===== src/rtl/apb_master_if.sv =====
// Command/response port plus APB bus for the APB requester.
// The master modport is the requester's view; slave is the environment's view.
interface apb_master_if #(
   parameter int unsigned ADDR_W = 32,
   parameter int unsigned DATA_W = 32
);
   logic              cmd_valid;
   logic              cmd_ready;
   logic              cmd_write;
   logic [ADDR_W-1:0] cmd_addr;
   logic [DATA_W-1:0] cmd_wdata;
   logic              rsp_valid;
   logic [DATA_W-1:0] rsp_rdata;
   logic              rsp_err;
   logic              PSEL;
   logic              PENABLE;
   logic              PWRITE;
   logic [ADDR_W-1:0] PADDR;
   logic [DATA_W-1:0] PWDATA;
   logic [DATA_W-1:0] PRDATA;
   logic              PREADY;

   modport master (
      input  cmd_valid, cmd_write, cmd_addr, cmd_wdata, PRDATA, PREADY,
      output cmd_ready, rsp_valid, rsp_rdata, rsp_err,
             PSEL, PENABLE, PWRITE, PADDR, PWDATA
   );

   modport slave (
      output cmd_valid, cmd_write, cmd_addr, cmd_wdata, PRDATA, PREADY,
      input  cmd_ready, rsp_valid, rsp_rdata, rsp_err,
             PSEL, PENABLE, PWRITE, PADDR, PWDATA
   );
endinterface


===== src/rtl/apb_master.sv =====
// APB requester: one command -> one SETUP/ACCESS transfer -> one response pulse.
// Wait states via PREADY; aborts with rsp_err after TIMEOUT low ACCESS edges.
module apb_master #(
   parameter int unsigned ADDR_W  = 32,
   parameter int unsigned DATA_W  = 32,
   parameter int unsigned TIMEOUT = 16
) (
   input logic          PCLK,
   input logic          PRESETn,
   apb_master_if.master bus
);
   localparam int unsigned CNT_W = (TIMEOUT == 0) ? 1 : $clog2(TIMEOUT + 1);

   typedef enum logic [1:0] {
      IDLE   = 2'd0,
      SETUP  = 2'd1,
      ACCESS = 2'd2
   } state_t;

   state_t            state_q, state_d;
   logic [CNT_W-1:0]  cnt_q, cnt_d;
   logic [ADDR_W-1:0] paddr_q, paddr_d;
   logic              pwrite_q, pwrite_d;
   logic [DATA_W-1:0] pwdata_q, pwdata_d;
   logic              rsp_valid_q, rsp_valid_d;
   logic              rsp_err_q, rsp_err_d;
   logic [DATA_W-1:0] rsp_rdata_q, rsp_rdata_d;
   logic              timeout_hit;

   // Limit reached on this edge; a zero TIMEOUT never aborts.
   assign timeout_hit = (TIMEOUT != 0) && (cnt_q == CNT_W'(TIMEOUT - 1));

   always_comb begin
      state_d     = state_q;
      cnt_d       = cnt_q;
      paddr_d     = paddr_q;
      pwrite_d    = pwrite_q;
      pwdata_d    = pwdata_q;
      rsp_valid_d = 1'b0;
      rsp_err_d   = rsp_err_q;
      rsp_rdata_d = rsp_rdata_q;
      case (state_q)
         IDLE: begin
            if (bus.cmd_valid) begin
               state_d  = SETUP;
               paddr_d  = bus.cmd_addr;
               pwrite_d = bus.cmd_write;
               if (bus.cmd_write) pwdata_d = bus.cmd_wdata;
            end
         end
         SETUP: begin
            state_d = ACCESS;
            cnt_d   = '0;
         end
         ACCESS: begin
            // Completion takes priority over the timeout on the same edge.
            if (bus.PREADY) begin
               state_d     = IDLE;
               rsp_valid_d = 1'b1;
               rsp_err_d   = 1'b0;
               rsp_rdata_d = pwrite_q ? '0 : bus.PRDATA;
            end else if (timeout_hit) begin
               state_d     = IDLE;
               rsp_valid_d = 1'b1;
               rsp_err_d   = 1'b1;
               rsp_rdata_d = '0;
            end else if (cnt_q != '1) begin
               cnt_d = cnt_q + CNT_W'(1);
            end
         end
         default: state_d = IDLE;
      endcase
   end

   always_ff @(posedge PCLK or negedge PRESETn) begin
      if (!PRESETn) begin
         state_q     <= IDLE;
         cnt_q       <= '0;
         paddr_q     <= '0;
         pwrite_q    <= 1'b0;
         pwdata_q    <= '0;
         rsp_valid_q <= 1'b0;
         rsp_err_q   <= 1'b0;
         rsp_rdata_q <= '0;
      end else begin
         state_q     <= state_d;
         cnt_q       <= cnt_d;
         paddr_q     <= paddr_d;
         pwrite_q    <= pwrite_d;
         pwdata_q    <= pwdata_d;
         rsp_valid_q <= rsp_valid_d;
         rsp_err_q   <= rsp_err_d;
         rsp_rdata_q <= rsp_rdata_d;
      end
   end

   // Bus controls decode straight from the state register.
   assign bus.cmd_ready = (state_q == IDLE);
   assign bus.PSEL      = (state_q != IDLE);
   assign bus.PENABLE   = (state_q == ACCESS);
   assign bus.PADDR     = paddr_q;
   assign bus.PWRITE    = pwrite_q;
   assign bus.PWDATA    = pwdata_q;
   assign bus.rsp_valid = rsp_valid_q;
   assign bus.rsp_err   = rsp_err_q;
   assign bus.rsp_rdata = rsp_rdata_q;
endmodule


===== src/flat_wrapper.sv =====
// flat-port wrapper written by rule: the top's interface ports become plain ports
module apb_master_flat 
#(
   parameter int unsigned ADDR_W  = 32,
   parameter int unsigned DATA_W  = 32,
   parameter int unsigned TIMEOUT = 16
)
  (PCLK, PRESETn, bus_cmd_valid, bus_cmd_write, bus_cmd_addr, bus_cmd_wdata, bus_PRDATA, bus_PREADY, bus_cmd_ready, bus_rsp_valid, bus_rsp_rdata, bus_rsp_err, bus_PSEL, bus_PENABLE, bus_PWRITE, bus_PADDR, bus_PWDATA);
  apb_master_if #(.ADDR_W(ADDR_W), .DATA_W(DATA_W)) bus_i ();
  input logic PCLK;
  input logic PRESETn;
  input wire logic [$bits(bus_i.cmd_valid)-1:0] bus_cmd_valid;
  input wire logic [$bits(bus_i.cmd_write)-1:0] bus_cmd_write;
  input wire logic [$bits(bus_i.cmd_addr)-1:0] bus_cmd_addr;
  input wire logic [$bits(bus_i.cmd_wdata)-1:0] bus_cmd_wdata;
  input wire logic [$bits(bus_i.PRDATA)-1:0] bus_PRDATA;
  input wire logic [$bits(bus_i.PREADY)-1:0] bus_PREADY;
  output wire logic [$bits(bus_i.cmd_ready)-1:0] bus_cmd_ready;
  output wire logic [$bits(bus_i.rsp_valid)-1:0] bus_rsp_valid;
  output wire logic [$bits(bus_i.rsp_rdata)-1:0] bus_rsp_rdata;
  output wire logic [$bits(bus_i.rsp_err)-1:0] bus_rsp_err;
  output wire logic [$bits(bus_i.PSEL)-1:0] bus_PSEL;
  output wire logic [$bits(bus_i.PENABLE)-1:0] bus_PENABLE;
  output wire logic [$bits(bus_i.PWRITE)-1:0] bus_PWRITE;
  output wire logic [$bits(bus_i.PADDR)-1:0] bus_PADDR;
  output wire logic [$bits(bus_i.PWDATA)-1:0] bus_PWDATA;
  assign bus_i.cmd_valid = bus_cmd_valid;
  assign bus_i.cmd_write = bus_cmd_write;
  assign bus_i.cmd_addr = bus_cmd_addr;
  assign bus_i.cmd_wdata = bus_cmd_wdata;
  assign bus_i.PRDATA = bus_PRDATA;
  assign bus_i.PREADY = bus_PREADY;
  assign bus_cmd_ready = bus_i.cmd_ready;
  assign bus_rsp_valid = bus_i.rsp_valid;
  assign bus_rsp_rdata = bus_i.rsp_rdata;
  assign bus_rsp_err = bus_i.rsp_err;
  assign bus_PSEL = bus_i.PSEL;
  assign bus_PENABLE = bus_i.PENABLE;
  assign bus_PWRITE = bus_i.PWRITE;
  assign bus_PADDR = bus_i.PADDR;
  assign bus_PWDATA = bus_i.PWDATA;
  apb_master #(.ADDR_W(ADDR_W), .DATA_W(DATA_W), .TIMEOUT(TIMEOUT)) u_core (.PCLK(PCLK), .PRESETn(PRESETn), .bus(bus_i));
endmodule

===== config.mk =====
export PLATFORM = asap7
export DESIGN_NAME = apb_master_flat
export DESIGN_NICKNAME = d
export VERILOG_FILES = /design/src/rtl/apb_master_if.sv /design/src/rtl/apb_master.sv /design/src/flat_wrapper.sv
export SDC_FILE = /design/constraint.sdc
export NUM_CORES = 1
export LEC_CHECK = 0
export BUFFER_PORTS_ARGS = -buffer_cell BUFx2_ASAP7_75t_R
export CORE_UTILIZATION = 31
export CORNER = TC
export DETAILED_ROUTE_END_ITERATION = 10
export PLACE_DENSITY = 0.65
export SYNTH_ARGS = -nofsm -noshare
export SYNTH_HDL_FRONTEND = slang
export SYNTH_SLANG_ARGS = --single-unit

===== constraint.sdc =====
# times in ps, capacitances in fF
create_clock -name PCLK -period 360 [get_ports PCLK]
set_input_delay 36 -clock PCLK [delete_from_list [all_inputs] [get_ports PCLK]]
set_output_delay 36 -clock PCLK [all_outputs]
set_load 0.5 [all_outputs]

Word level (Yosys, flattened, before mapping)
Index checks and enable logic that the tools add are counted.
{ "classes": {"n_eq_ne": 9, "n_reduce_logical": 9, "add_sub_neg": 1, "mux": 16} }
{ "ops": {"columns": ["operator", "count"], "rows": [
  ["32-bit two-way mux", 3],
  ["5-bit two-way mux", 3],
  ["5-bit case mux with 2 select lines", 1],
  ["2-bit two-way mux", 3],
  ["2-bit inequality test (second input constant)", 3],
  ["2-bit case mux with 3 select lines", 1],
  ["2-bit AND reduction", 3],
  ["2-bit nonzero test", 3],
  ["5-bit by 1-bit adder with 5-bit output (second input constant)", 1],
  ["5-bit by 4-bit == test with 1-bit output (second input constant)", 1],
  ["1-bit two-way mux", 5],
  ["5-bit inequality test (second input constant)", 1],
  ["4-bit AND reduction", 1],
  ["3-bit by 2-bit inequality test with 1-bit output (second input constant)", 1],
  ["3-bit AND reduction", 1],
  ["2-bit by 1-bit == test with 1-bit output (second input constant)", 1],
  ["2-bit == test (second input constant)", 1],
  ["2-bit logical NOT", 1],
  ["2-bit by 1-bit inequality test with 1-bit output (second input constant)", 1]
]} }
{ "totals": {"regBits": 106, "inputBits": 101, "wordCells": 43} }

Logic depth before layout (Yosys ltp)
Gate-level depths: netlist of run 1.
{ "depth": {"ltp_word": 5, "depth_mapped": 5} }

Worst setup path before layout of run 1
No wires, ideal clock.
{ "synth_path": {"path_type": "flip-flop to flip-flop", "from": "register u_core.cnt_q[0]", "to": "register u_core.rsp_err_q (netlist: u_core.bus.rsp_err)", "synth_period_minus_slack_ps": 247.0, "arrival_time_ps": 220.9, "t_required_ps": 333.9, "slack_ps": 113.0, "path_stages_with_launch": 5, "cell_sequence": "DFFASRHQNx1 -> OR4x1 -> OR4x2 -> BUFx6f -> AOI22x1"} }
{ "synth_via": {"elab_chain_cells": 3} }
{ "synth_rtl": {"columns": ["item", "line", "rtl"], "rows": [
  ["from (decl)", "apb_master.sv:21", "logic [CNT_W-1:0] cnt_q, cnt_d;"],
  ["from (signal assigned)", "apb_master.sv:87", "cnt_q <= cnt_d;"],
  ["5-bit by 4-bit == test with 1-bit output", "apb_master.sv:31", "assign timeout_hit = (TIMEOUT != 0) && (cnt_q == CNT_W'(TIMEOUT - 1));"],
  ["2-bit nonzero test (no source line)", null, null],
  ["2-bit AND reduction (no source line)", null, null],
  ["to (signal assigned)", "apb_master.sv:92", "rsp_err_q <= rsp_err_d;"],
  ["to (decl)", "apb_master.sv:26", "logic rsp_err_q, rsp_err_d;"]
]} }
No other way between the ends.
A chain may end at the register's enable or synchronous reset.

Worst setup path in the final report of run 1
{ "layout_path": {"from": "register u_core.state_q[1]", "to": "output bus_PENABLE"} }
{ "layout_via": {"elab_chain_cells": 1} }
{ "layout_rtl": {"columns": ["item", "line", "rtl"], "rows": [
  ["from (decl)", "apb_master.sv:20", "state_t state_q, state_d;"],
  ["from (signal assigned)", "apb_master.sv:86", "state_q <= state_d;"],
  ["2-bit == test", "apb_master.sv:100", "assign bus.PENABLE = (state_q == ACCESS);"],
  ["to (decl)", "flat_wrapper.sv:23", "output wire logic [$bits(bus_i.PENABLE)-1:0] bus_PENABLE;"]
]} }
No other way between the ends.

==> run metrics, run 1 <==
outcome complete, no violations; Final min period 309 ps; Initial Utilization 0.316; Max Slew Vio Count 0; via count 5648; DR iter-0 viols 189; final global-route overflow total 0; worst hold slack 6.70 ps; register area share after synthesis 0.615; highest clock rate 3240 MHz; Req. time, crit path 324 ps; yosys warns 1; R2R Path Start u_core.state_q[1]$_DFFE_PN0P_; Remaining DRCs 0; placed instance count 827; drt via density 5.61; Root Buffer BUFx4; crit path kind reg -> out; placed inst area 86.6 um2; cts repair resizes 0; number of global-route vias before repair 5555; RSZ-0062 raised after global routing no; Synth area leader DFFASRHQNx1; Post-DRT Antenna Nets 0; crit path launch type register; # fillers 1077; input/output buffers 202; max cap viols 0; top post-synthesis cells by count INVx1 (107), DFFASRHQNx1 (106), AO21x1 (66); M3 WL 756 um; first-pass GRT wire length 2580 um; die height 16.5 um; Final Skew 5.29 ps; # setup viols final 0; HPWL after DPL 1110 um; largest net degree at the start of global routing 67; relative slew slack 0.422; TritonCTS clock tree built; top cells by area, synth DFFASRHQNx1 (61%), AO21x1 (8.8%), INVx1 (7.2%); overall die width 16.5 um; cells after synthesis 430; syn_area_per_cell 0.152 um2; Boundary Pins 203; Crit. End Element output port; share of cells above drive strength 1 0.477; Clock Latency Late Sink 67 ps; post-CTS setup buffer count 0; fin cells 1006; Post-Route WL 1650 um; measured slew at the worst slew-check pin 185 ps; WL M2 578 um; H-tree levels 3; Total Power 1.45 mW; clock net sink count 106; area share of the largest cell type after synthesis 0.615; Die Area 273 um2; CP arrival 273 ps; CTS clock-pin slew for the worst setup and hold paths 31 ps; Worst setup startpoint u_core.state_q[1]$_DFFE_PN0P_; # rows 53; Tcrit/Tclk final 0.858; Hold Path Class in -> async; Leak 66.4 nW; Distinct cells, synth 25; CTS Buf Count 9; top-count cell post-synth INVx1; asr flop ratio synth 1.00; CP Max Fanout 11; Synth Flop Type DFFASRHQNx1; Final Hold Fails 0; pwr dens 14500 nW/um2; DR pass1 iterations 4; global-route usage over all layers 0.0734; core area 207 um2; Post-Syn Area 65.3 um2; Area growth syn-to-layout 53.5%; Post-Layout Inst Area 100 um2; maximum VDD drop 0.00342 V; flops & latches, synth 106; Max clock buf depth 2; Final nets 996; Setup TNS Final 0 ps; per-cell routed wire length 1.64 um; routability cong. 0.540; M4 Wirelength 224 um; ANT cells 0
layout make-up:
class,count,area [um2],share of cell area
clock buffer,11,1.30,0.0129
clock inverter,5,0.539,0.00538
inverter,107,4.68,0.0467
multi-input combinational,192,18.4,0.184
sequential,106,40.2,0.401
tap,106,3.09,0.0308
tie,106,4.64,0.0462
timing repair buffer,373,27.4,0.274
per-layer routing:
layer	global-route usage	part of all wire	vias to the layer above
M1	-	-	2187
M2	0.156	0.35	2988
M3	0.140	0.46	363
M4	0.0419	0.14	110
M5	0.0240	0.052	0
M6	0	0	0
M7	0	0	-
what timing repair did:
action | CTS | global route
endpoints found under the hold margin | 126 | 3
setup endpoints to repair | 0 | 0
hold buffers | 160 | 3
registers in the layout, summed over array words and instances, names as in the netlist:
name,count
u_core.bus.rsp_valid,1
u_core.state_q,2
u_core.bus.PWRITE,1
u_core.cnt_q,5
u_core.bus.PWDATA,32
u_core.bus.rsp_err,1
u_core.bus.rsp_rdata,32
u_core.bus.PADDR,32
metrics by stage:
step | utilization | setup WS, ps
final | 0.484 | 51.2
after global routing | 0.484 | 36.5
after CTS | 0.483 | 48.3
after detailed placement | 0.418 | 73.5
after global placement | 0.418 | 74.4
after floorplan | - | 113
worst max-delay path, stage by stage (launching register included):
cell	delay, ps
DFFASRHQNx1	96
INVx1	47
AND2x2	39
BUFx2	22
path summary, 6_finish.rpt:
path                                                              to  slack (ps)  cells after the start
worst max-delay path                                     bus_PENABLE          51                      3
worst min-delay path                u_core.bus.PADDR[23]$_DFFE_PN0P_           7                      2
worst max register to register  u_core.bus.rsp_rdata[31]$_DFFE_PN0P_          65                      4
worst min register to register           u_core.cnt_q[4]$_DFFE_PN0P_          59                      1
max in group asynchronous           u_core.bus.PWDATA[6]$_DFFE_PN0P_         248                      3
min in group PCLK               u_core.bus.rsp_rdata[15]$_DFFE_PN0P_          15                      4
power breakdown:
group | switching, mW | internal (mW) | leakage [nW] | total, mW
logic | 0.283 | 0.341 | 46.5 | 0.624
clock network | 0.124 | 0.0755 | 2.31 | 0.199
registers | 0.0774 | 0.552 | 17.6 | 0.630
total | 0.484 | 0.969 | 66.4 | 1.45
cell families after synthesis:
family	count (synthesis)	synth area share
buf+inv	131	0.102
other cells	1	0.000669
compound gates	108	0.167
flops	106	0.615
simple gates	84	0.115
layout by cell type, fill, tap and decap left out, types with 2 or more instances in the layout:
| cell type | instances |
|---|---|
| AND5x1 | 2 |
| INVx1 | 107 |
| OR3x1 | 4 |
| DFFASRHQNx1 | 106 |
| NOR2x1 | 35 |
| BUFx4 | 9 |
| OA21x2 | 2 |
| AND4x1 | 3 |
| BUFx2 | 364 |
| NAND2x1 | 2 |
| AND2x2 | 34 |
| OAI22x1 | 2 |
| OR4x1 | 2 |
| AO21x1 | 66 |
| BUFx3 | 7 |
| BUFx6f | 2 |
| TIEHIx1 | 106 |
| INVx4 | 2 |
| AO32x1 | 32 |
Note: power is estimated with default switching activity, not from simulation.
==> run 2: changes to the inputs <==
--- a/config.mk
+++ b/config.mk
@@ -6,6 +6,7 @@
 export NUM_CORES = 1
 export LEC_CHECK = 0
 export BUFFER_PORTS_ARGS = -buffer_cell BUFx2_ASAP7_75t_R
+export CORE_ASPECT_RATIO = 1.2
 export CORE_UTILIZATION = 31
 export CORNER = TC
 export DETAILED_ROUTE_END_ITERATION = 10
==> run metrics, run 2 (synthesis gave the netlist of run 1 again) <==
outcome complete, no violations; crit path launch type register; worst hold slack 2.11 ps; Crit. End Element register; Area growth syn-to-layout 54.4%; routability cong. 0.549; Post-DRT Antenna Nets 0; sw frac 0.333; Final Hold Fails 0; slowest stage delay, CP 86 ps; R2R Path End u_core.bus.rsp_rdata[25]$_DFFE_PN0P_; placed instance count 838; grt M2 use 0.156; Boundary Pins 203; RSZ-0062 raised after global routing no; number of global-route vias before repair 5494; Hold Path Class in -> async; placed inst area 87.1 um2; Comb power frac 0.437; # fillers 1038; R2R Setup Slk 80 ps; CTS Buf Count 9; Internal 0.964 mW; Setup TNS Final 0 ps; Sequential Power Share 0.432; Post-Layout Inst Area 101 um2; NetSw 0.481 mW; largest net degree at the start of global routing 67; # rows 58; Final Skew 4.57 ps; worst setup margin 79.6 ps; HPWL after DPL 1120 um; highest clock rate 3570 MHz; clock share of power 0.131; TritonCTS clock tree built; M3 WL 759 um; clock net sink count 106; busiest grt layer M2; CP arrival 344 ps; global-route usage over all layers 0.0729; Leak 66.6 nW; Remaining DRCs 0; Die Area 273 um2; Total Power 1.44 mW; relative slew slack 0.418; via count 5563; DR pass1 iterations 3; CP cell instances OR4x1, OR4x2, AO32x1; max cap viols 0; CP Max Fanout 33; overall die width 15.3 um; final global-route overflow total 0; CP max-delay cell OR4x2; drt via density 5.47; Global Route M3 Usage 0.139; Final min period 280 ps; R2R Path Start u_core.cnt_q[0]$_DFFE_PN0P_; reg2reg path depth 3; cts repair resizes 0; CTS clock-pin slew for the worst setup and hold paths 32 ps; Max clock buf depth 2; Setup WS pre-CTS 86.1 ps; Tcrit/Tclk final 0.779; M4 Resource Use GR 0.0331; Util after Layout 0.489; Final nets 997; die height 17.9 um; most frequent cells in the layout BUFx2 (364), INVx1 (107), DFFASRHQNx1 (106), TIEHIx1 (106), AO21x1 (66); per-cell routed wire length 1.60 um; Root Buffer BUFx4; first-pass GRT wire length 2570 um; pwr dens 14300 nW/um2; H-tree levels 3; measured slew at the worst slew-check pin 186 ps; core area 206 um2; maximum VDD drop 0.00323 V; # setup viols final 0; Clock Latency Late Sink 68 ps; DR iter-0 viols 124; Post-Route WL 1630 um; Req. time, crit path 423 ps; share of cells above drive strength 1 0.477; Initial Utilization 0.317; fin cells 1017; ANT cells 0; Max Slew Vio Count 0; input/output buffers 202; most common cell after layout, fill and taps aside BUFx2; M4 Wirelength 194 um; WL M2 579 um; crit path kind reg -> reg
-- run 2: cell type report --
type,instances,area [um2],area share
Timing Repair Buffer,374,27.6,0.274
Sequential cell,106,40.2,0.398
Tie cell,106,4.64,0.0460
Inverter,107,4.68,0.0464
Tap cell,116,3.38,0.0335
Clock inverter,6,0.787,0.00780
Multi-Input combinational cell,192,18.4,0.183
Clock buffer,10,1.12,0.0111
-- run 2: worst max-delay path, delay by kind of cell, from the launching register on --
kind | cells | cell delay (ps)
flops | 1 | 82
simple gates | 2 | 141
compound gates | 1 | 46
-- run 2: worst max path at each step --
stage / start / to / slack, ps / cells past startpoint
5_1_grt: u_core.state_q[1]$_DFFE_PN0P_ / u_core.bus.rsp_rdata[1]$_DFFE_PN0P_ / 69 / 4
3_3_place_gp: u_core.state_q[1]$_DFFE_PN0P_ / u_core.bus.rsp_rdata[25]$_DFFE_PN0P_ / 86 / 4
2_1_floorplan: u_core.cnt_q[0]$_DFFE_PN0P_ / u_core.bus.rsp_err$_DFFE_PN0P_ / 113 / 4
3_5_place_dp: u_core.state_q[1]$_DFFE_PN0P_ / u_core.bus.rsp_rdata[27]$_DFFE_PN0P_ / 86 / 4
6_report: u_core.cnt_q[0]$_DFFE_PN0P_ / u_core.bus.rsp_rdata[25]$_DFFE_PN0P_ / 80 / 3
4_1_cts: u_core.state_q[1]$_DFFE_PN0P_ / u_core.bus.rsp_rdata[24]$_DFFE_PN0P_ / 82 / 4
-- run 2: per-layer routing --
metal | vias up | share of wire
M1 | 2189 | -
M2 | 2895 | 0.36
M3 | 361 | 0.47
M4 | 118 | 0.12
M5 | 0 | 0.056
M6 | 0 | 0
M7 | - | 0
-- run 2: repair_timing --
action / CTS / global route
hold endpoints to repair: 130 / 0
hold buffers: 163 / 0
setup buffers: 0 / 0
-- run 2: power by group through the flow --
stage | Sequential [mW] | Clock (mW) | Combinational [mW]
final | 0.625 | 0.189 | 0.631
after global routing | 0.633 | 0.205 | 0.672
after CTS | 0.625 | 0.196 | 0.636
after detailed placement | 0.637 | 0 | 0.603
after global placement | 0.634 | 0 | 0.601
after floorplan | 0.629 | 0 | 0.362
==> run 3: changes to the inputs <==
==> constraint.sdc (replaced) <==
# times in ps, capacitances in fF
create_clock -name PCLK -period 276 [get_ports PCLK]
set_input_delay 27.6 -clock PCLK [delete_from_list [all_inputs] [get_ports PCLK]]
set_output_delay 27.6 -clock PCLK [all_outputs]
set_load 0.5 [all_outputs]
==> run metrics, run 3 (synthesis gave the netlist of run 1 again) <==
H-tree levels 3; Tcrit/Tclk final 0.961; Post-Route WL 1640 um; routability cong. 0.547; overall die width 15.3 um; Final Skew 4.83 ps; CP arrival 328 ps; Req. time, crit path 339 ps; R2R Path Start u_core.cnt_q[2]$_DFFE_PN0P_; DR iter-0 viols 154; CTS clock-pin slew for the worst setup and hold paths 31 ps; clock net sink count 106; first-pass GRT wire length 2620 um; CTS Buf Count 9; max cap viols 0; # rows 58; Final nets 1004; highest clock rate 3770 MHz; outcome complete, no violations; Setup TNS Final 0 ps; Root Buffer BUFx4; per-cell routed wire length 1.60 um; via count 5688; RSZ-0062 raised after global routing no; crit path kind reg -> reg; most common cell after layout, fill and taps aside BUFx2; most frequent cells in the layout BUFx2 (366), INVx1 (107), DFFASRHQNx1 (106), TIEHIx1 (106), AO21x1 (66); crit path launch type register; core area 206 um2; DR pass1 iterations 6; Max clock buf depth 2; Setup WS pre-CTS 18.4 ps; R2R Setup Slk 11 ps; worst setup margin 10.6 ps; Remaining DRCs 0; Initial Utilization 0.317; Die Area 273 um2; TritonCTS clock tree built; Leak 67.5 nW; CP Max Fanout 33; HPWL after DPL 1120 um; Max Slew Vio Count 0; Total Power 1.91 mW; Clock Latency Late Sink 68 ps; relative slew slack 0.432; share of cells above drive strength 1 0.481; pwr dens 18800 nW/um2; number of global-route vias before repair 5633; die height 17.9 um; Crit. End Element register; largest net degree at the start of global routing 54; reg2reg path depth 3; input/output buffers 202; maximum VDD drop 0.00395 V; measured slew at the worst slew-check pin 182 ps; Boundary Pins 203; Worst setup startpoint u_core.cnt_q[2]$_DFFE_PN0P_; drt via density 5.55; R2R Path End u_core.bus.rsp_rdata[9]$_DFFE_PN0P_; global-route usage over all layers 0.0738; Area growth syn-to-layout 55.1%; ANT cells 0; Final min period 265 ps; Final Hold Fails 0; cts repair resizes 0; final global-route overflow total 0; Post-DRT Antenna Nets 0; # setup viols final 0; Hold Path Class in -> async
[run 3: routing by layer]
metal	part of all wire	wire, um	GRT usage
M7	0	0	0
M6	0	0	0
M5	0.054	89	0.0308
M4	0.11	181	0.0311
M3	0.47	772	0.145
M2	0.36	593	0.156
[run 3: cell type report]
cell class	count	area [um2]
clock buffers	11	1.33
clock inverters	5	0.539
fillers	1043	105
inverters	107	4.68
multi-input cells	192	18.4
flip-flops and latches	106	40.2
well taps	116	3.38
tie cells	106	4.64
repair buffers	381	28.2
[run 3: timing repair]
| item | 4_1_cts | 5_1_grt |
|---|---|---|
| setup buffers | 0 | 1 |
| endpoints found under the setup margin | 0 | 1 |
| hold buffers | 165 | 0 |
| endpoints found under the hold margin | 138 | 0 |
[run 3: worst max path at each step]
stage / end
6_report: u_core.bus.rsp_rdata[9]$_DFFE_PN0P_
5_1_grt: bus_PENABLE
4_1_cts: bus_PENABLE
3_5_place_dp: u_core.bus.rsp_rdata[9]$_DFFE_PN0P_
3_3_place_gp: u_core.bus.rsp_rdata[9]$_DFFE_PN0P_
2_1_floorplan: u_core.bus.rsp_err$_DFFE_PN0P_
[run 3: report_power, final]
part	switching, mW	total (mW)	internal (mW)	leakage [nW]
Sequential	0.0930	0.813	0.720	17.6
Clock	0.161	0.262	0.101	2.38
Combinational	0.377	0.835	0.458	47.6
[run 3: worst max-delay path, stage by stage (launching register included)]
cell and delay, ps:
DFFASRHQNx1 70, OR4x1 52, OR4x2 87, AO32x1 46
[run 3: stage by stage]
step,utilization,cells,hold WS (ps),instance area [um2]
CTS,0.491,1023,3.53,101
global placement,0.423,842,49.3,87.4
detailed placement,0.423,842,49.3,87.4
finish,0.491,1024,3.13,101
floorplan,-,535,6.44,69.9
global route,0.491,1024,0.523,101
